--- src/rtl/mem_port_b_arbiter_if.sv ---
// Port-B sharing bus: two requester channels, their response channels and the
// BRAM port-B pins. The "slave" modport is the arbiter's view. The "master"
// modport is the environment: requesters plus the memory.
interface mem_port_b_arbiter_if #(
    parameter int AW = 13
);
    // Requester 0 (CPU load/store unit)
    logic          req0_valid;
    logic          req0_ready;
    logic [AW-1:0] req0_addr;
    logic [31:0]   req0_wdata;
    logic [3:0]    req0_be;
    logic          req0_we;
    logic          rsp0_valid;
    logic [31:0]   rsp0_rdata;

    // Requester 1 (debug/loader master)
    logic          req1_valid;
    logic          req1_ready;
    logic [AW-1:0] req1_addr;
    logic [31:0]   req1_wdata;
    logic [3:0]    req1_be;
    logic          req1_we;
    logic          rsp1_valid;
    logic [31:0]   rsp1_rdata;

    // Memory port B
    logic [AW-1:0] mem_addr;
    logic [31:0]   mem_data_i;
    logic [3:0]    mem_data_en;
    logic          mem_write_en;
    logic [31:0]   mem_data_o;

    modport slave (
        input  req0_valid, req0_addr, req0_wdata, req0_be, req0_we,
        output req0_ready, rsp0_valid, rsp0_rdata,
        input  req1_valid, req1_addr, req1_wdata, req1_be, req1_we,
        output req1_ready, rsp1_valid, rsp1_rdata,
        output mem_addr, mem_data_i, mem_data_en, mem_write_en,
        input  mem_data_o
    );

    modport master (
        output req0_valid, req0_addr, req0_wdata, req0_be, req0_we,
        input  req0_ready, rsp0_valid, rsp0_rdata,
        output req1_valid, req1_addr, req1_wdata, req1_be, req1_we,
        input  req1_ready, rsp1_valid, rsp1_rdata,
        input  mem_addr, mem_data_i, mem_data_en, mem_write_en,
        output mem_data_o
    );
endinterface

--- src/rtl/mem_port_b_arbiter.sv ---
// Arbiter for the write-capable BRAM port B, shared by requester 0 (CPU LSU)
// and requester 1 (debug/loader). Grants are combinational and exclusive, and
// the response follows exactly one cycle after the grant.
// Build option MEM_ARB_ROUND_ROBIN_EN: if defined, a 1-bit round-robin pointer
// replaces the default fixed-priority-plus-starvation-counter scheme.
module mem_port_b_arbiter #(
    parameter int MEM_SIZE     = 8192,
    parameter int STARVE_LIMIT = 4
) (
    input  logic                 clk,
    input  logic                 rst,
    mem_port_b_arbiter_if.slave  bus
);
    logic gnt0;
    logic gnt1;

    // Response tag: one access in flight per cycle, answered the next cycle.
    logic rsp_pend_q, rsp_pend_d;
    logic rsp_id_q,   rsp_id_d;

`ifdef MEM_ARB_ROUND_ROBIN_EN
    // Identity of the requester that won the most recent grant.
    logic last_gnt_q, last_gnt_d;

    // Exclusive grant; on contention the requester that did not win last time
    // wins. Grants are suppressed while reset is held.
    always_comb begin
        gnt0 = 1'b0;
        gnt1 = 1'b0;
        if (!rst) begin
            gnt1 = bus.req1_valid && (!bus.req0_valid || !last_gnt_q);
            gnt0 = bus.req0_valid && !gnt1;
        end
    end

    // Remember the winner whenever any grant is issued.
    always_comb begin
        last_gnt_d = last_gnt_q;
        if (gnt0 || gnt1) begin
            last_gnt_d = gnt1;
        end
    end

    // Round-robin pointer starts at 1, so requester 0 wins the first contention.
    always_ff @(posedge clk or posedge rst) begin
        if (rst) begin
            last_gnt_q <= 1'b1;
        end else begin
            last_gnt_q <= last_gnt_d;
        end
    end
`else
    localparam int              CW    = $clog2(STARVE_LIMIT + 1);
    localparam logic [CW-1:0]   LIMIT = CW'(STARVE_LIMIT);

    // Consecutive cycles requester 1 has waited without being granted.
    logic [CW-1:0] starve_cnt_q, starve_cnt_d;

    // Exclusive grant; requester 0 has priority unless requester 1 has waited
    // STARVE_LIMIT cycles. Grants are suppressed while reset is held.
    always_comb begin
        gnt0 = 1'b0;
        gnt1 = 1'b0;
        if (!rst) begin
            gnt1 = bus.req1_valid && (!bus.req0_valid || starve_cnt_q == LIMIT);
            gnt0 = bus.req0_valid && !gnt1;
        end
    end

    // Count requester 1 waiting cycles, saturating at the limit.
    always_comb begin
        starve_cnt_d = starve_cnt_q;
        if (!bus.req1_valid || gnt1) begin
            starve_cnt_d = '0;
        end else if (starve_cnt_q != LIMIT) begin
            starve_cnt_d = starve_cnt_q + CW'(1);
        end
    end

    // Starvation counter register.
    always_ff @(posedge clk or posedge rst) begin
        if (rst) begin
            starve_cnt_q <= '0;
        end else begin
            starve_cnt_q <= starve_cnt_d;
        end
    end
`endif

    assign bus.req0_ready = gnt0;
    assign bus.req1_ready = gnt1;

    // Steer the granted requester onto the memory pins; idle drives all zeros
    // so the memory never sees a stray write.
    always_comb begin
        bus.mem_addr     = '0;
        bus.mem_data_i   = '0;
        bus.mem_data_en  = '0;
        bus.mem_write_en = 1'b0;
        if (gnt0) begin
            bus.mem_addr     = bus.req0_addr;
            bus.mem_data_i   = bus.req0_wdata;
            bus.mem_data_en  = bus.req0_be;
            bus.mem_write_en = bus.req0_we;
        end else if (gnt1) begin
            bus.mem_addr     = bus.req1_addr;
            bus.mem_data_i   = bus.req1_wdata;
            bus.mem_data_en  = bus.req1_be;
            bus.mem_write_en = bus.req1_we;
        end
    end

    // Next response tag comes straight from this cycle's grant.
    always_comb begin
        rsp_pend_d = gnt0 || gnt1;
        rsp_id_d   = gnt1;
    end

    // Response tag register; reset discards any access still in flight.
    always_ff @(posedge clk or posedge rst) begin
        if (rst) begin
            rsp_pend_q <= 1'b0;
            rsp_id_q   <= 1'b0;
        end else begin
            rsp_pend_q <= rsp_pend_d;
            rsp_id_q   <= rsp_id_d;
        end
    end

    // The memory registers its read data, so it lines up with the tag.
    assign bus.rsp0_valid = rsp_pend_q && !rsp_id_q;
    assign bus.rsp1_valid = rsp_pend_q &&  rsp_id_q;
    assign bus.rsp0_rdata = bus.mem_data_o;
    assign bus.rsp1_rdata = bus.mem_data_o;

endmodule

--- src/flat_wrapper.sv ---
// flat-port wrapper written by rule: the top's interface ports become plain ports
module mem_port_b_arbiter_flat 
#(
    parameter int MEM_SIZE     = 8192,
    parameter int STARVE_LIMIT = 4
)
  (clk, rst, bus_req0_valid, bus_req0_addr, bus_req0_wdata, bus_req0_be, bus_req0_we, bus_req0_ready, bus_rsp0_valid, bus_rsp0_rdata, bus_req1_valid, bus_req1_addr, bus_req1_wdata, bus_req1_be, bus_req1_we, bus_req1_ready, bus_rsp1_valid, bus_rsp1_rdata, bus_mem_addr, bus_mem_data_i, bus_mem_data_en, bus_mem_write_en, bus_mem_data_o);
  mem_port_b_arbiter_if #(.AW(($clog2(MEM_SIZE)))) bus_i ();
  input  logic clk;
  input  logic rst;
  input wire logic [$bits(bus_i.req0_valid)-1:0] bus_req0_valid;
  input wire logic [$bits(bus_i.req0_addr)-1:0] bus_req0_addr;
  input wire logic [$bits(bus_i.req0_wdata)-1:0] bus_req0_wdata;
  input wire logic [$bits(bus_i.req0_be)-1:0] bus_req0_be;
  input wire logic [$bits(bus_i.req0_we)-1:0] bus_req0_we;
  output wire logic [$bits(bus_i.req0_ready)-1:0] bus_req0_ready;
  output wire logic [$bits(bus_i.rsp0_valid)-1:0] bus_rsp0_valid;
  output wire logic [$bits(bus_i.rsp0_rdata)-1:0] bus_rsp0_rdata;
  input wire logic [$bits(bus_i.req1_valid)-1:0] bus_req1_valid;
  input wire logic [$bits(bus_i.req1_addr)-1:0] bus_req1_addr;
  input wire logic [$bits(bus_i.req1_wdata)-1:0] bus_req1_wdata;
  input wire logic [$bits(bus_i.req1_be)-1:0] bus_req1_be;
  input wire logic [$bits(bus_i.req1_we)-1:0] bus_req1_we;
  output wire logic [$bits(bus_i.req1_ready)-1:0] bus_req1_ready;
  output wire logic [$bits(bus_i.rsp1_valid)-1:0] bus_rsp1_valid;
  output wire logic [$bits(bus_i.rsp1_rdata)-1:0] bus_rsp1_rdata;
  output wire logic [$bits(bus_i.mem_addr)-1:0] bus_mem_addr;
  output wire logic [$bits(bus_i.mem_data_i)-1:0] bus_mem_data_i;
  output wire logic [$bits(bus_i.mem_data_en)-1:0] bus_mem_data_en;
  output wire logic [$bits(bus_i.mem_write_en)-1:0] bus_mem_write_en;
  input wire logic [$bits(bus_i.mem_data_o)-1:0] bus_mem_data_o;
  assign bus_i.req0_valid = bus_req0_valid;
  assign bus_i.req0_addr = bus_req0_addr;
  assign bus_i.req0_wdata = bus_req0_wdata;
  assign bus_i.req0_be = bus_req0_be;
  assign bus_i.req0_we = bus_req0_we;
  assign bus_req0_ready = bus_i.req0_ready;
  assign bus_rsp0_valid = bus_i.rsp0_valid;
  assign bus_rsp0_rdata = bus_i.rsp0_rdata;
  assign bus_i.req1_valid = bus_req1_valid;
  assign bus_i.req1_addr = bus_req1_addr;
  assign bus_i.req1_wdata = bus_req1_wdata;
  assign bus_i.req1_be = bus_req1_be;
  assign bus_i.req1_we = bus_req1_we;
  assign bus_req1_ready = bus_i.req1_ready;
  assign bus_rsp1_valid = bus_i.rsp1_valid;
  assign bus_rsp1_rdata = bus_i.rsp1_rdata;
  assign bus_mem_addr = bus_i.mem_addr;
  assign bus_mem_data_i = bus_i.mem_data_i;
  assign bus_mem_data_en = bus_i.mem_data_en;
  assign bus_mem_write_en = bus_i.mem_write_en;
  assign bus_i.mem_data_o = bus_mem_data_o;
  mem_port_b_arbiter #(.MEM_SIZE(MEM_SIZE), .STARVE_LIMIT(STARVE_LIMIT)) u_core (.clk(clk), .rst(rst), .bus(bus_i));
endmodule
--- config.mk ---
export PLATFORM = asap7
export DESIGN_NAME = mem_port_b_arbiter_flat
export DESIGN_NICKNAME = d
export VERILOG_FILES = /design/src/rtl/mem_port_b_arbiter_if.sv /design/src/rtl/mem_port_b_arbiter.sv /design/src/flat_wrapper.sv
export SDC_FILE = /design/constraint.sdc
export NUM_CORES = 1
export LEC_CHECK = 0
export BUFFER_PORTS_ARGS = -buffer_cell BUFx2_ASAP7_75t_R
export CAP_MARGIN = 20
export CORE_UTILIZATION = 30
export CORNER = WC
export DETAILED_ROUTE_END_ITERATION = 8
export HOLD_SLACK_MARGIN = 12.0
export PLACE_DENSITY_LB_ADDON = 0.15
export SKIP_CTS_REPAIR_TIMING = 1
export SYNTH_ARGS = -nofsm -noshare
export SYNTH_HDL_FRONTEND = slang
export SYNTH_SLANG_ARGS = --single-unit
--- constraint.sdc ---
# times in ps, capacitances in fF
create_clock -name clk -period 680 [get_ports clk]
set_input_delay 136 -clock clk [delete_from_list [all_inputs] [get_ports clk]]
set_output_delay 136 -clock clk [all_outputs]
set_load 2 [all_outputs]
==> impl_metrics.tcl, run 1 <==
set metrics [dict create \
    wl_m4_um 138 \
    dp_hpwl_um 567 \
    wl_m3_um 257 \
    routed_wl_um 716 \
    synth_top_area_share_pct 39.8 \
    reg2reg_depth 3 \
    io-pin-count 254 \
    drv_cap 0 \
    endpoint_kind "primary output" \
    use_m4_pct 5.57 \
    firstDrtPassIters 4 \
    finClkSkew_ps 2.60 \
    relSlewSlack_pct 61.2 \
    dr_total_vias 2254 \
    combinationalPowerShare_pct 67.9 \
    synth_area_um2 18.3 \
    vias_per_cell 7.32 \
    utilization_pct 43.8 \
    dp_slack_ps 102 \
    port_buffers 157 \
    r2r_slack_ps 369 \
    yosys.area_share.simple_pct 3.98 \
    synth_xor_area_share_pct 1.75 \
    hold_class "in -> async" \
    ys_ff_latch 5 \
    synth_top_area_cell "AO33x2" \
    numCtsBuffers 3 \
    switching_power_mw 0.0143 \
    clockPowerShare_pct 18.0 \
    cts_htree_levels 1 \
    core-area_um2 58.8 \
    r2r-start "u_core.starve_cnt_q[2]$_DFFE_PP0P_" \
    syn_to_final_growth_pct 40.6 \
    clk_latency_ps 52 \
    switching_share_pct 35.7 \
    power.internal_mw 0.0255 \
    worstSetupPathType "reg -> out" \
    setup.worst_path.start "u_core.starve_cnt_q[0]$_DFFE_PP0P_" \
    gp_routability_congestion 0.543 \
    drv_slew 0 \
    first_global_vias 2051 \
    drive_gt1_share_pct 92.9 \
    max-vdd-ir-drop_mv 0.317 \
    path_clk_slew_ps 18 \
    fin_nets 389 \
    num_rows 28 \
    cts_tree "done" \
    startpoint_type "flip-flop" \
    m2_usage_pct 18.5 \
    fin_tns_setup_ps 0 \
    grt_pass1_wl_um 1060 \
    yosys_warnings 1 \
    finalCritPeriodShare_pct 87.8 \
    tightest_slew_ps 124 \
    synth-compound-area-share_pct 45.3 \
    critPathRequiredTime_ps 544 \
    wirelength_m2_um 231 \
    finalSetupViolCount 0 \
    p_per_area_nw_per_um2 1560 \
    antennaDiodeCount 0 \
    synthAdderAreaFrac_pct 0 \
    avgSynthCellArea_um2 0.110 \
    cts.path.max_buffers 2 \
    root_buffer "BUFx2" \
    remaining_drc_errors 0 \
    finalHoldViolations 0 \
    post_drt_wl_per_cell_um 2.32 \
    setup_slack_ps 82.9 \
    die_area_um2 96.3 \
    status "complete, no violations" \
    p_leak_nw 327 \
    synth_cell_types 16 \
    drt_iter0_markers 170 \
    dieWidth_um 9.81 \
    initial_core_util_pct 31.1 \
    synth_comb_area_leader "compound AO/OA/AOI/OAI gates" \
    crit_arrival_ps 461 \
    crit_fanout 26 \
    ys_seq_area_share_pct 10.4 \
    grt-ovfl-total 0 \
    fin_crit_ps 597 \
    busiest_layer "M2" \
    grt_max_degree 35 \
    synthCells 167 \
    rsz0062_at_grt "no" \
    grt_use_total_pct 8.35 \
    grtUsagem3_pct 12.3 \
    cts.sinks 5 \
    drtAntennaViolNets 0 \
    p_seq_share_pct 14.0 \
    ys_top_cells_by_area "AO33x2, BUFx2, DFFASRHQNx1" \
    total_power_mw 0.0402 \
    die_h_um 9.81 \
    max_freq_mhz 1670 \
]
[layout make-up]
cell class | instances | area (um^2)
inverters | 7 | 0.321
tie cells | 5 | 0.219
flip-flops and latches | 5 | 1.90
multi-input cells | 67 | 9.35
clock buffers | 4 | 0.292
well taps | 56 | 1.63
fillers | 337 | 33.0
repair buffers | 164 | 12.0
[cells by family (layout without fill, tap and decap cells)]
| group | count (synthesis) | count (layout) |
|---|---|---|
| AND/OR/NAND/NOR | 8 | 8 |
| flip-flops | 5 | 5 |
| XOR/XNOR | 2 | 2 |
| AO/OA/AOI/OAI | 57 | 57 |
| other | 1 | 5 |
| buffers and inverters | 94 | 175 |
[power by group through the flow]
stage | combinational, mW | sequential (mW) | clock, mW
after floorplan | 0.0219 | 0.00566 | 0
after global placement | 0.0274 | 0.00570 | 0
after detailed placement | 0.0273 | 0.00573 | 0
after CTS | 0.0274 | 0.00564 | 0.00734
after global routing | 0.0284 | 0.00567 | 0.00774
final | 0.0273 | 0.00564 | 0.00725
[sequential cells by signal, summed over array words and instances, names as in the netlist]
signal and flops:
u_core.rsp_id_q 1, u_core.starve_cnt_q 3, u_core.rsp_pend_q 1
[metrics by stage]
step                hold WS (ps)  instances  instance area, um^2
floorplan                    129        171                 18.5
global placement             169        304                 25.5
detailed placement           169        304                 25.5
CTS                          108        308                 25.7
global route                 107        308                 25.7
finish                       108        308                 25.7
[worst paths after layout]
check / endpoint
max in group asynchronous: u_core.rsp_id_q$_DFF_PP0_
max: bus_mem_data_i[1]
min in group clk: u_core.rsp_pend_q$_DFF_PP0_
min reg2reg: u_core.starve_cnt_q[1]$_DFFE_PP0P_
max reg2reg: u_core.rsp_id_q$_DFF_PP0_
min: u_core.starve_cnt_q[0]$_DFFE_PP0P_
[cells in the mapped netlist]
library cell	number
BUFx6f	5
XNOR2x2	1
OA211x2	3
XOR2x2	1
NOR2x1	2
TIEHIx1	1
DFFASRHQNx1	5
AO33x2	50
INVx2	1
OR4x2	1
BUFx2	82
OA21x2	2
AND2x2	5
AO31x2	1
OA31x2	1
INVx1	6
[worst max-delay path, cell delays in order (launching register included)]
cell	delay (ps)
DFFASRHQNx1	118
INVx2	26
OR4x2	74
BUFx2	67
AO33x2	81
BUFx2	36
[cell usage in the layout, fill, tap and decap left out]
cell type	n
XNOR2x2	1
BUFx3	1
OA31x2	1
DFFASRHQNx1	5
AND2x2	5
AO31x2	1
TIEHIx1	5
INVx2	1
OR4x2	1
BUFx6f	1
OA21x2	2
XOR2x2	1
OA211x2	3
INVx1	6
NOR2x1	2
BUFx2	166
AO33x2	50
[routing by layer]
metal,share of wire (%),vias to the layer above
M1,-,784
M2,32,1017
M3,36,287
M4,19,129
M5,11,37
M6,0.98,0
M7,0,-
(Power assumes the default switching activity.)
==> run 2: changes to the inputs <==
--- a/config.mk
+++ b/config.mk
@@ -11,7 +11,7 @@
 export CORNER = WC
 export DETAILED_ROUTE_END_ITERATION = 8
 export HOLD_SLACK_MARGIN = 12.0
-export PLACE_DENSITY_LB_ADDON = 0.15
+export PLACE_DENSITY = 0.92
 export SKIP_CTS_REPAIR_TIMING = 1
 export SYNTH_ARGS = -nofsm -noshare
 export SYNTH_HDL_FRONTEND = slang
==> run 2 against run 1 <==
Net effect: setup slack worse by 40 ps; critical path type unchanged; clock power fell by 2%; sequential power about the same; global-route usage is 0.54 points lower; clock-buffer cell count is the same; die area unchanged; via count down 0.71%; highest routed layer unchanged; critical endpoint is now bus_mem_data_i[20].
==> impl_metrics.tcl, run 2 (synthesized netlist as in run 1, its figures left out) <==
set metrics [dict create \
    io-pin-count 254 \
    status "complete, no violations" \
    layout_commonest_cell "BUFx2" \
    routed_wl_um 659 \
    cpMaxStageDelayCell "OR4x2" \
    cts_tree "done" \
    num_rows 28 \
    wl_m3_um 280 \
    gp_routability_congestion 0.542 \
    layout_common_cells "BUFx2, AO33x2, INVx1" \
    crit_fanout 51 \
    antennaDiodeCount 0 \
    endpoint_kind "primary output" \
    dpl.cell_count 299 \
    dp_hpwl_um 519 \
    critPathRequiredTime_ps 544 \
    finalCritPeriodShare_pct 93.7 \
    remaining_drc_errors 0 \
    cp_cell_sequence "INVx2 > OR4x2 > AO33x2 > BUFx2" \
    reg2reg_depth 3 \
    cpLargestDelayFamily "simple AND/OR/NAND/NOR gates" \
    hold_class "in -> async" \
    drt_iter0_markers 115 \
    die_area_um2 96.3 \
    cts_htree_levels 1 \
    max-vdd-ir-drop_mv 0.355 \
    largest-register "u_core.starve_cnt_q" \
    cts.sinks 5 \
    fin_nets 384 \
    cpPeakStageDelay_ps 155 \
    port_buffers 157 \
    grt_max_degree 52 \
    cts.path.max_buffers 2 \
    p_leak_nw 318 \
    utilization_pct 43.0 \
    grt-ovfl-total 0 \
    path_buf_inv 2 \
    routed.top_layer "M6" \
    firstDrtPassIters 4 \
    drv_cap 0 \
    worst-path-stages 4 \
    root_buffer "BUFx2" \
    dieWidth_um 9.81 \
    final_cells 303 \
    vias_per_cell 7.39 \
    largest_reg_flops 3 \
    startpoint_type "flip-flop" \
    drv_slew 0 \
    die_h_um 9.81 \
    grt_use_total_pct 7.81 \
    drive_gt1_share_pct 92.7 \
    relSlewSlack_pct 22.1 \
    rsz0062_at_grt "no" \
    core-area_um2 58.8 \
    fin_crit_ps 637 \
    timing.hold.ws_ps 108 \
    drtAntennaViolNets 0 \
    path_clk_slew_ps 17 \
    p_per_area_nw_per_um2 1570 \
    fin_tns_setup_ps 0 \
    tightest_slew_ps 249 \
    worstSetupPathType "reg -> out" \
    wirelength_m2_um 189 \
    grt_pass1_wl_um 1010 \
    numCtsBuffers 3 \
    largestRegisters "u_core.starve_cnt_q x3, u_core.rsp_id_q x1, u_core.rsp_pend_q x1" \
    dr_total_vias 2238 \
    finClkSkew_ps 2.07 \
    wl_m4_um 100 \
    post_drt_wl_per_cell_um 2.17 \
    first_global_vias 2130 \
    finalSetupViolCount 0 \
    crit_arrival_ps 501 \
    clk_latency_ps 51 \
    syn_to_final_growth_pct 38.1 \
    finalHoldViolations 0 \
    max_freq_mhz 1570 \
    initial_core_util_pct 31.1 \
]
## run 2: cell count changes in the layout (fill, tap and decap cells not counted)
cell	change
BUFx2	-3
BUFx3	-1
BUFx6f	-1
## run 2: stage by stage
stage	instance area, um^2	worst slack [ps]	total power [mW]
floorplan	18.5	208	0.0275
global placement	25.0	73.3	0.0322
detailed placement	25.0	70.5	0.0325
CTS	25.3	48.6	0.0397
global route	25.3	27.4	0.0413
finish	25.3	42.7	0.0396
## run 2: worst register-to-register path, stage delays in order (launching register included)
cell         delay, ps
DFFASRHQNx1        117
INVx1               30
AO31x2             116
AND2x2              73
## run 2: report_power, final
group | switching (mW) | total [mW] | internal (mW)
logic | 0.0109 | 0.0268 | 0.0156
clock network | 0.00256 | 0.00714 | 0.00457
registers | 0.000592 | 0.00566 | 0.00506
## run 2: path summary, 6_finish.rpt
path                                                         start                                  to  slack [ps]
worst min-delay path                                           rst  u_core.starve_cnt_q[1]$_DFFE_PP0P_         108
min in group clk                                    bus_req0_valid         u_core.rsp_pend_q$_DFF_PP0_         127
max in group asynchronous                                      rst         u_core.rsp_pend_q$_DFF_PP0_         545
worst max register to register  u_core.starve_cnt_q[2]$_DFFE_PP0P_           u_core.rsp_id_q$_DFF_PP0_         311
worst max-delay path            u_core.starve_cnt_q[0]$_DFFE_PP0P_                  bus_mem_data_i[20]          43
worst min register to register  u_core.starve_cnt_q[1]$_DFFE_PP0P_  u_core.starve_cnt_q[1]$_DFFE_PP0P_         183
## run 2: metal layers
metal  track usage, %  vias up
M1                  -      774
M2               14.6     1052
M3               14.2      240
M4               3.73      133
M5               4.98       39
M6               1.82        0
M7                  0        -
## run 2: layout make-up
type | count | area (um^2)
tie cells | 5 | 0.219
inverters | 7 | 0.321
repair buffers | 159 | 11.6
multi-input cells | 67 | 9.35
flip-flops and latches | 5 | 1.90
well taps | 56 | 1.63
fillers | 299 | 33.5
clock buffers | 4 | 0.292
==> run 3: changes to the inputs <==
--- a/config.mk
+++ b/config.mk
@@ -12,6 +12,7 @@
 export DETAILED_ROUTE_END_ITERATION = 8
 export HOLD_SLACK_MARGIN = 12.0
 export PLACE_DENSITY = 0.92
+export REMOVE_ABC_BUFFERS = 1
 export SKIP_CTS_REPAIR_TIMING = 1
 export SYNTH_ARGS = -nofsm -noshare
 export SYNTH_HDL_FRONTEND = slang
==> run 3 against run 2 <==
Net effect: global-route usage up 3.5 points; combinational power about the same; cell count up 0.99%; die area unchanged; utilization up 0.37 points; first-iteration DRC count down 13%; design area up 0.86%; clock skew up 1.6 ps; register-to-register slack worse by 9.6 ps; fmax down 2.5%; setup slack worse by 16 ps; critical endpoint is now bus_mem_addr[11]; largest cell class unchanged.
==> impl_metrics.tcl, run 3 (synthesized netlist as in run 1, its figures left out) <==
set metrics [dict create \
    cpMaxStageDelayCell "OR4x2" \
    first_global_vias 2330 \
    design_area_um2 25.5 \
    drt_iter0_markers 100 \
    cpLargestDelayFamily "simple AND/OR/NAND/NOR gates" \
    remaining_drc_errors 0 \
    setup.worst_path.start "u_core.starve_cnt_q[1]$_DFFE_PP0P_" \
    cp_cell_sequence "INVx1 > OR4x2 > AO33x2 > BUFx2" \
    crit_arrival_ps 518 \
    drv_cap 0 \
    power.internal_mw 0.0254 \
    drv_slew 0 \
    finalCritPeriodShare_pct 96.1 \
    max-vdd-ir-drop_mv 0.364 \
    finalSetupViolCount 0 \
    timing.hold.ws_ps 107 \
    status "complete, no violations" \
    clk_latency_ps 54 \
    combinationalPowerShare_pct 67.1 \
    largest_reg_flops 3 \
    path_clk_slew_ps 21 \
    core-area_um2 58.8 \
    layout_commonest_cell "BUFx2" \
    drive_gt1_share_pct 92.8 \
    drtAntennaViolNets 0 \
    place_area_um2 25.2 \
    switching_share_pct 36.4 \
    layout_common_cells "BUFx2, AO33x2, INVx1" \
    grt_max_degree 52 \
    rsz0062_at_grt "no" \
    p_seq_share_pct 14.0 \
    dr_total_vias 2376 \
    numCtsBuffers 3 \
    fin_crit_ps 654 \
    cpPeakStageDelay_ps 145 \
    dp_slack_ps 67.2 \
    vias_per_cell 7.76 \
    cts_htree_levels 1 \
    setup_slack_ps 26.2 \
    largest-register "u_core.starve_cnt_q" \
    post_drt_wl_per_cell_um 3.17 \
    dieWidth_um 9.81 \
    p_leak_nw 322 \
    startpoint_type "flip-flop" \
    max_freq_mhz 1530 \
    finalHoldViolations 0 \
    cts.path.max_buffers 2 \
    utilization_pct 43.4 \
    hold_class "in -> async" \
    fin_tns_setup_ps 0 \
    p_per_area_nw_per_um2 1580 \
    antennaDiodeCount 0 \
    gp_routability_congestion 0.626 \
    cts.sinks 5 \
    critPathRequiredTime_ps 544 \
    firstDrtPassIters 4 \
    grt_use_total_pct 11.4 \
    fill_cells 297 \
    die_area_um2 96.3 \
    dp_hpwl_um 812 \
    finClkSkew_ps 3.70 \
    io-pin-count 254 \
    worstSetupPathType "reg -> out" \
    switching_power_mw 0.0147 \
    largestRegisters "u_core.starve_cnt_q x3, u_core.rsp_id_q x1, u_core.rsp_pend_q x1" \
    die_h_um 9.81 \
    endpoint_kind "primary output" \
    tightest_slew_ps 241 \
    grt_pass1_wl_um 1330 \
    num_rows 28 \
    syn_to_final_growth_pct 39.3 \
    initial_core_util_pct 31.1 \
    r2r-start "u_core.starve_cnt_q[2]$_DFFE_PP0P_" \
    crit_fanout 51 \
    fin_nets 387 \
    grt-ovfl-total 0 \
    routed_wl_um 969 \
    clockPowerShare_pct 18.8 \
    cts_tree "done" \
    root_buffer "BUFx2" \
    path_buf_inv 2 \
    relSlewSlack_pct 24.7 \
    port_buffers 157 \
]
run 3: cell count changes in the layout (fill, tap and decap cells not counted), sizes merged:
| cell | before | now |
|---|---|---|
| BUF | 163 | 166 |
run 3: layer usage:
| metal | vias to the layer above | GRT usage [%] | wire length [um] |
|---|---|---|---|
| M1 | 780 | - | - |
| M2 | 1078 | 15.9 | 223 |
| M3 | 289 | 12.6 | 256 |
| M4 | 189 | 15.8 | 271 |
| M5 | 36 | 10.5 | 163 |
| M6 | 4 | 6.15 | 46 |
| M7 | - | 0.910 | 8 |
run 3: power by group through the flow:
| stage | clock network (mW) | registers, mW | logic [mW] |
|---|---|---|---|
| floorplan | 0 | 0.00565 | 0.0127 |
| global placement | 0 | 0.00570 | 0.0268 |
| detailed placement | 0 | 0.00575 | 0.0270 |
| CTS | 0.00743 | 0.00567 | 0.0271 |
| global route | 0.00797 | 0.00572 | 0.0282 |
| finish | 0.00759 | 0.00567 | 0.0271 |
run 3: final timing paths:
| path | depth (start not counted) | to | slack, ps |
|---|---|---|---|
| worst max-delay path | 4 | bus_mem_addr[11] | 26 |
| worst min-delay path | 2 | u_core.starve_cnt_q[1]$_DFFE_PP0P_ | 107 |
| worst max register to register | 3 | u_core.rsp_id_q$_DFF_PP0_ | 301 |
| worst min register to register | 2 | u_core.starve_cnt_q[1]$_DFFE_PP0P_ | 184 |
| max in group asynchronous | 2 | u_core.starve_cnt_q[0]$_DFFE_PP0P_ | 542 |
| min in group clk | 2 | u_core.rsp_pend_q$_DFF_PP0_ | 126 |
run 3: area by class of cell:
class | count | area, um^2 | share of cell area [%]
flip-flops and latches | 5 | 1.90 | 7.43
inverters | 7 | 0.321 | 1.26
well taps | 56 | 1.63 | 6.40
clock buffers | 4 | 0.292 | 1.14
repair buffers | 162 | 11.8 | 46.3
tie cells | 5 | 0.219 | 0.857
multi-input cells | 67 | 9.35 | 36.6
run 3: metrics by stage:
stage	instances	power, mW
finish	306	0.0404
global route	306	0.0419
CTS	306	0.0402
detailed placement	302	0.0328
global placement	302	0.0325
floorplan	84	0.0184
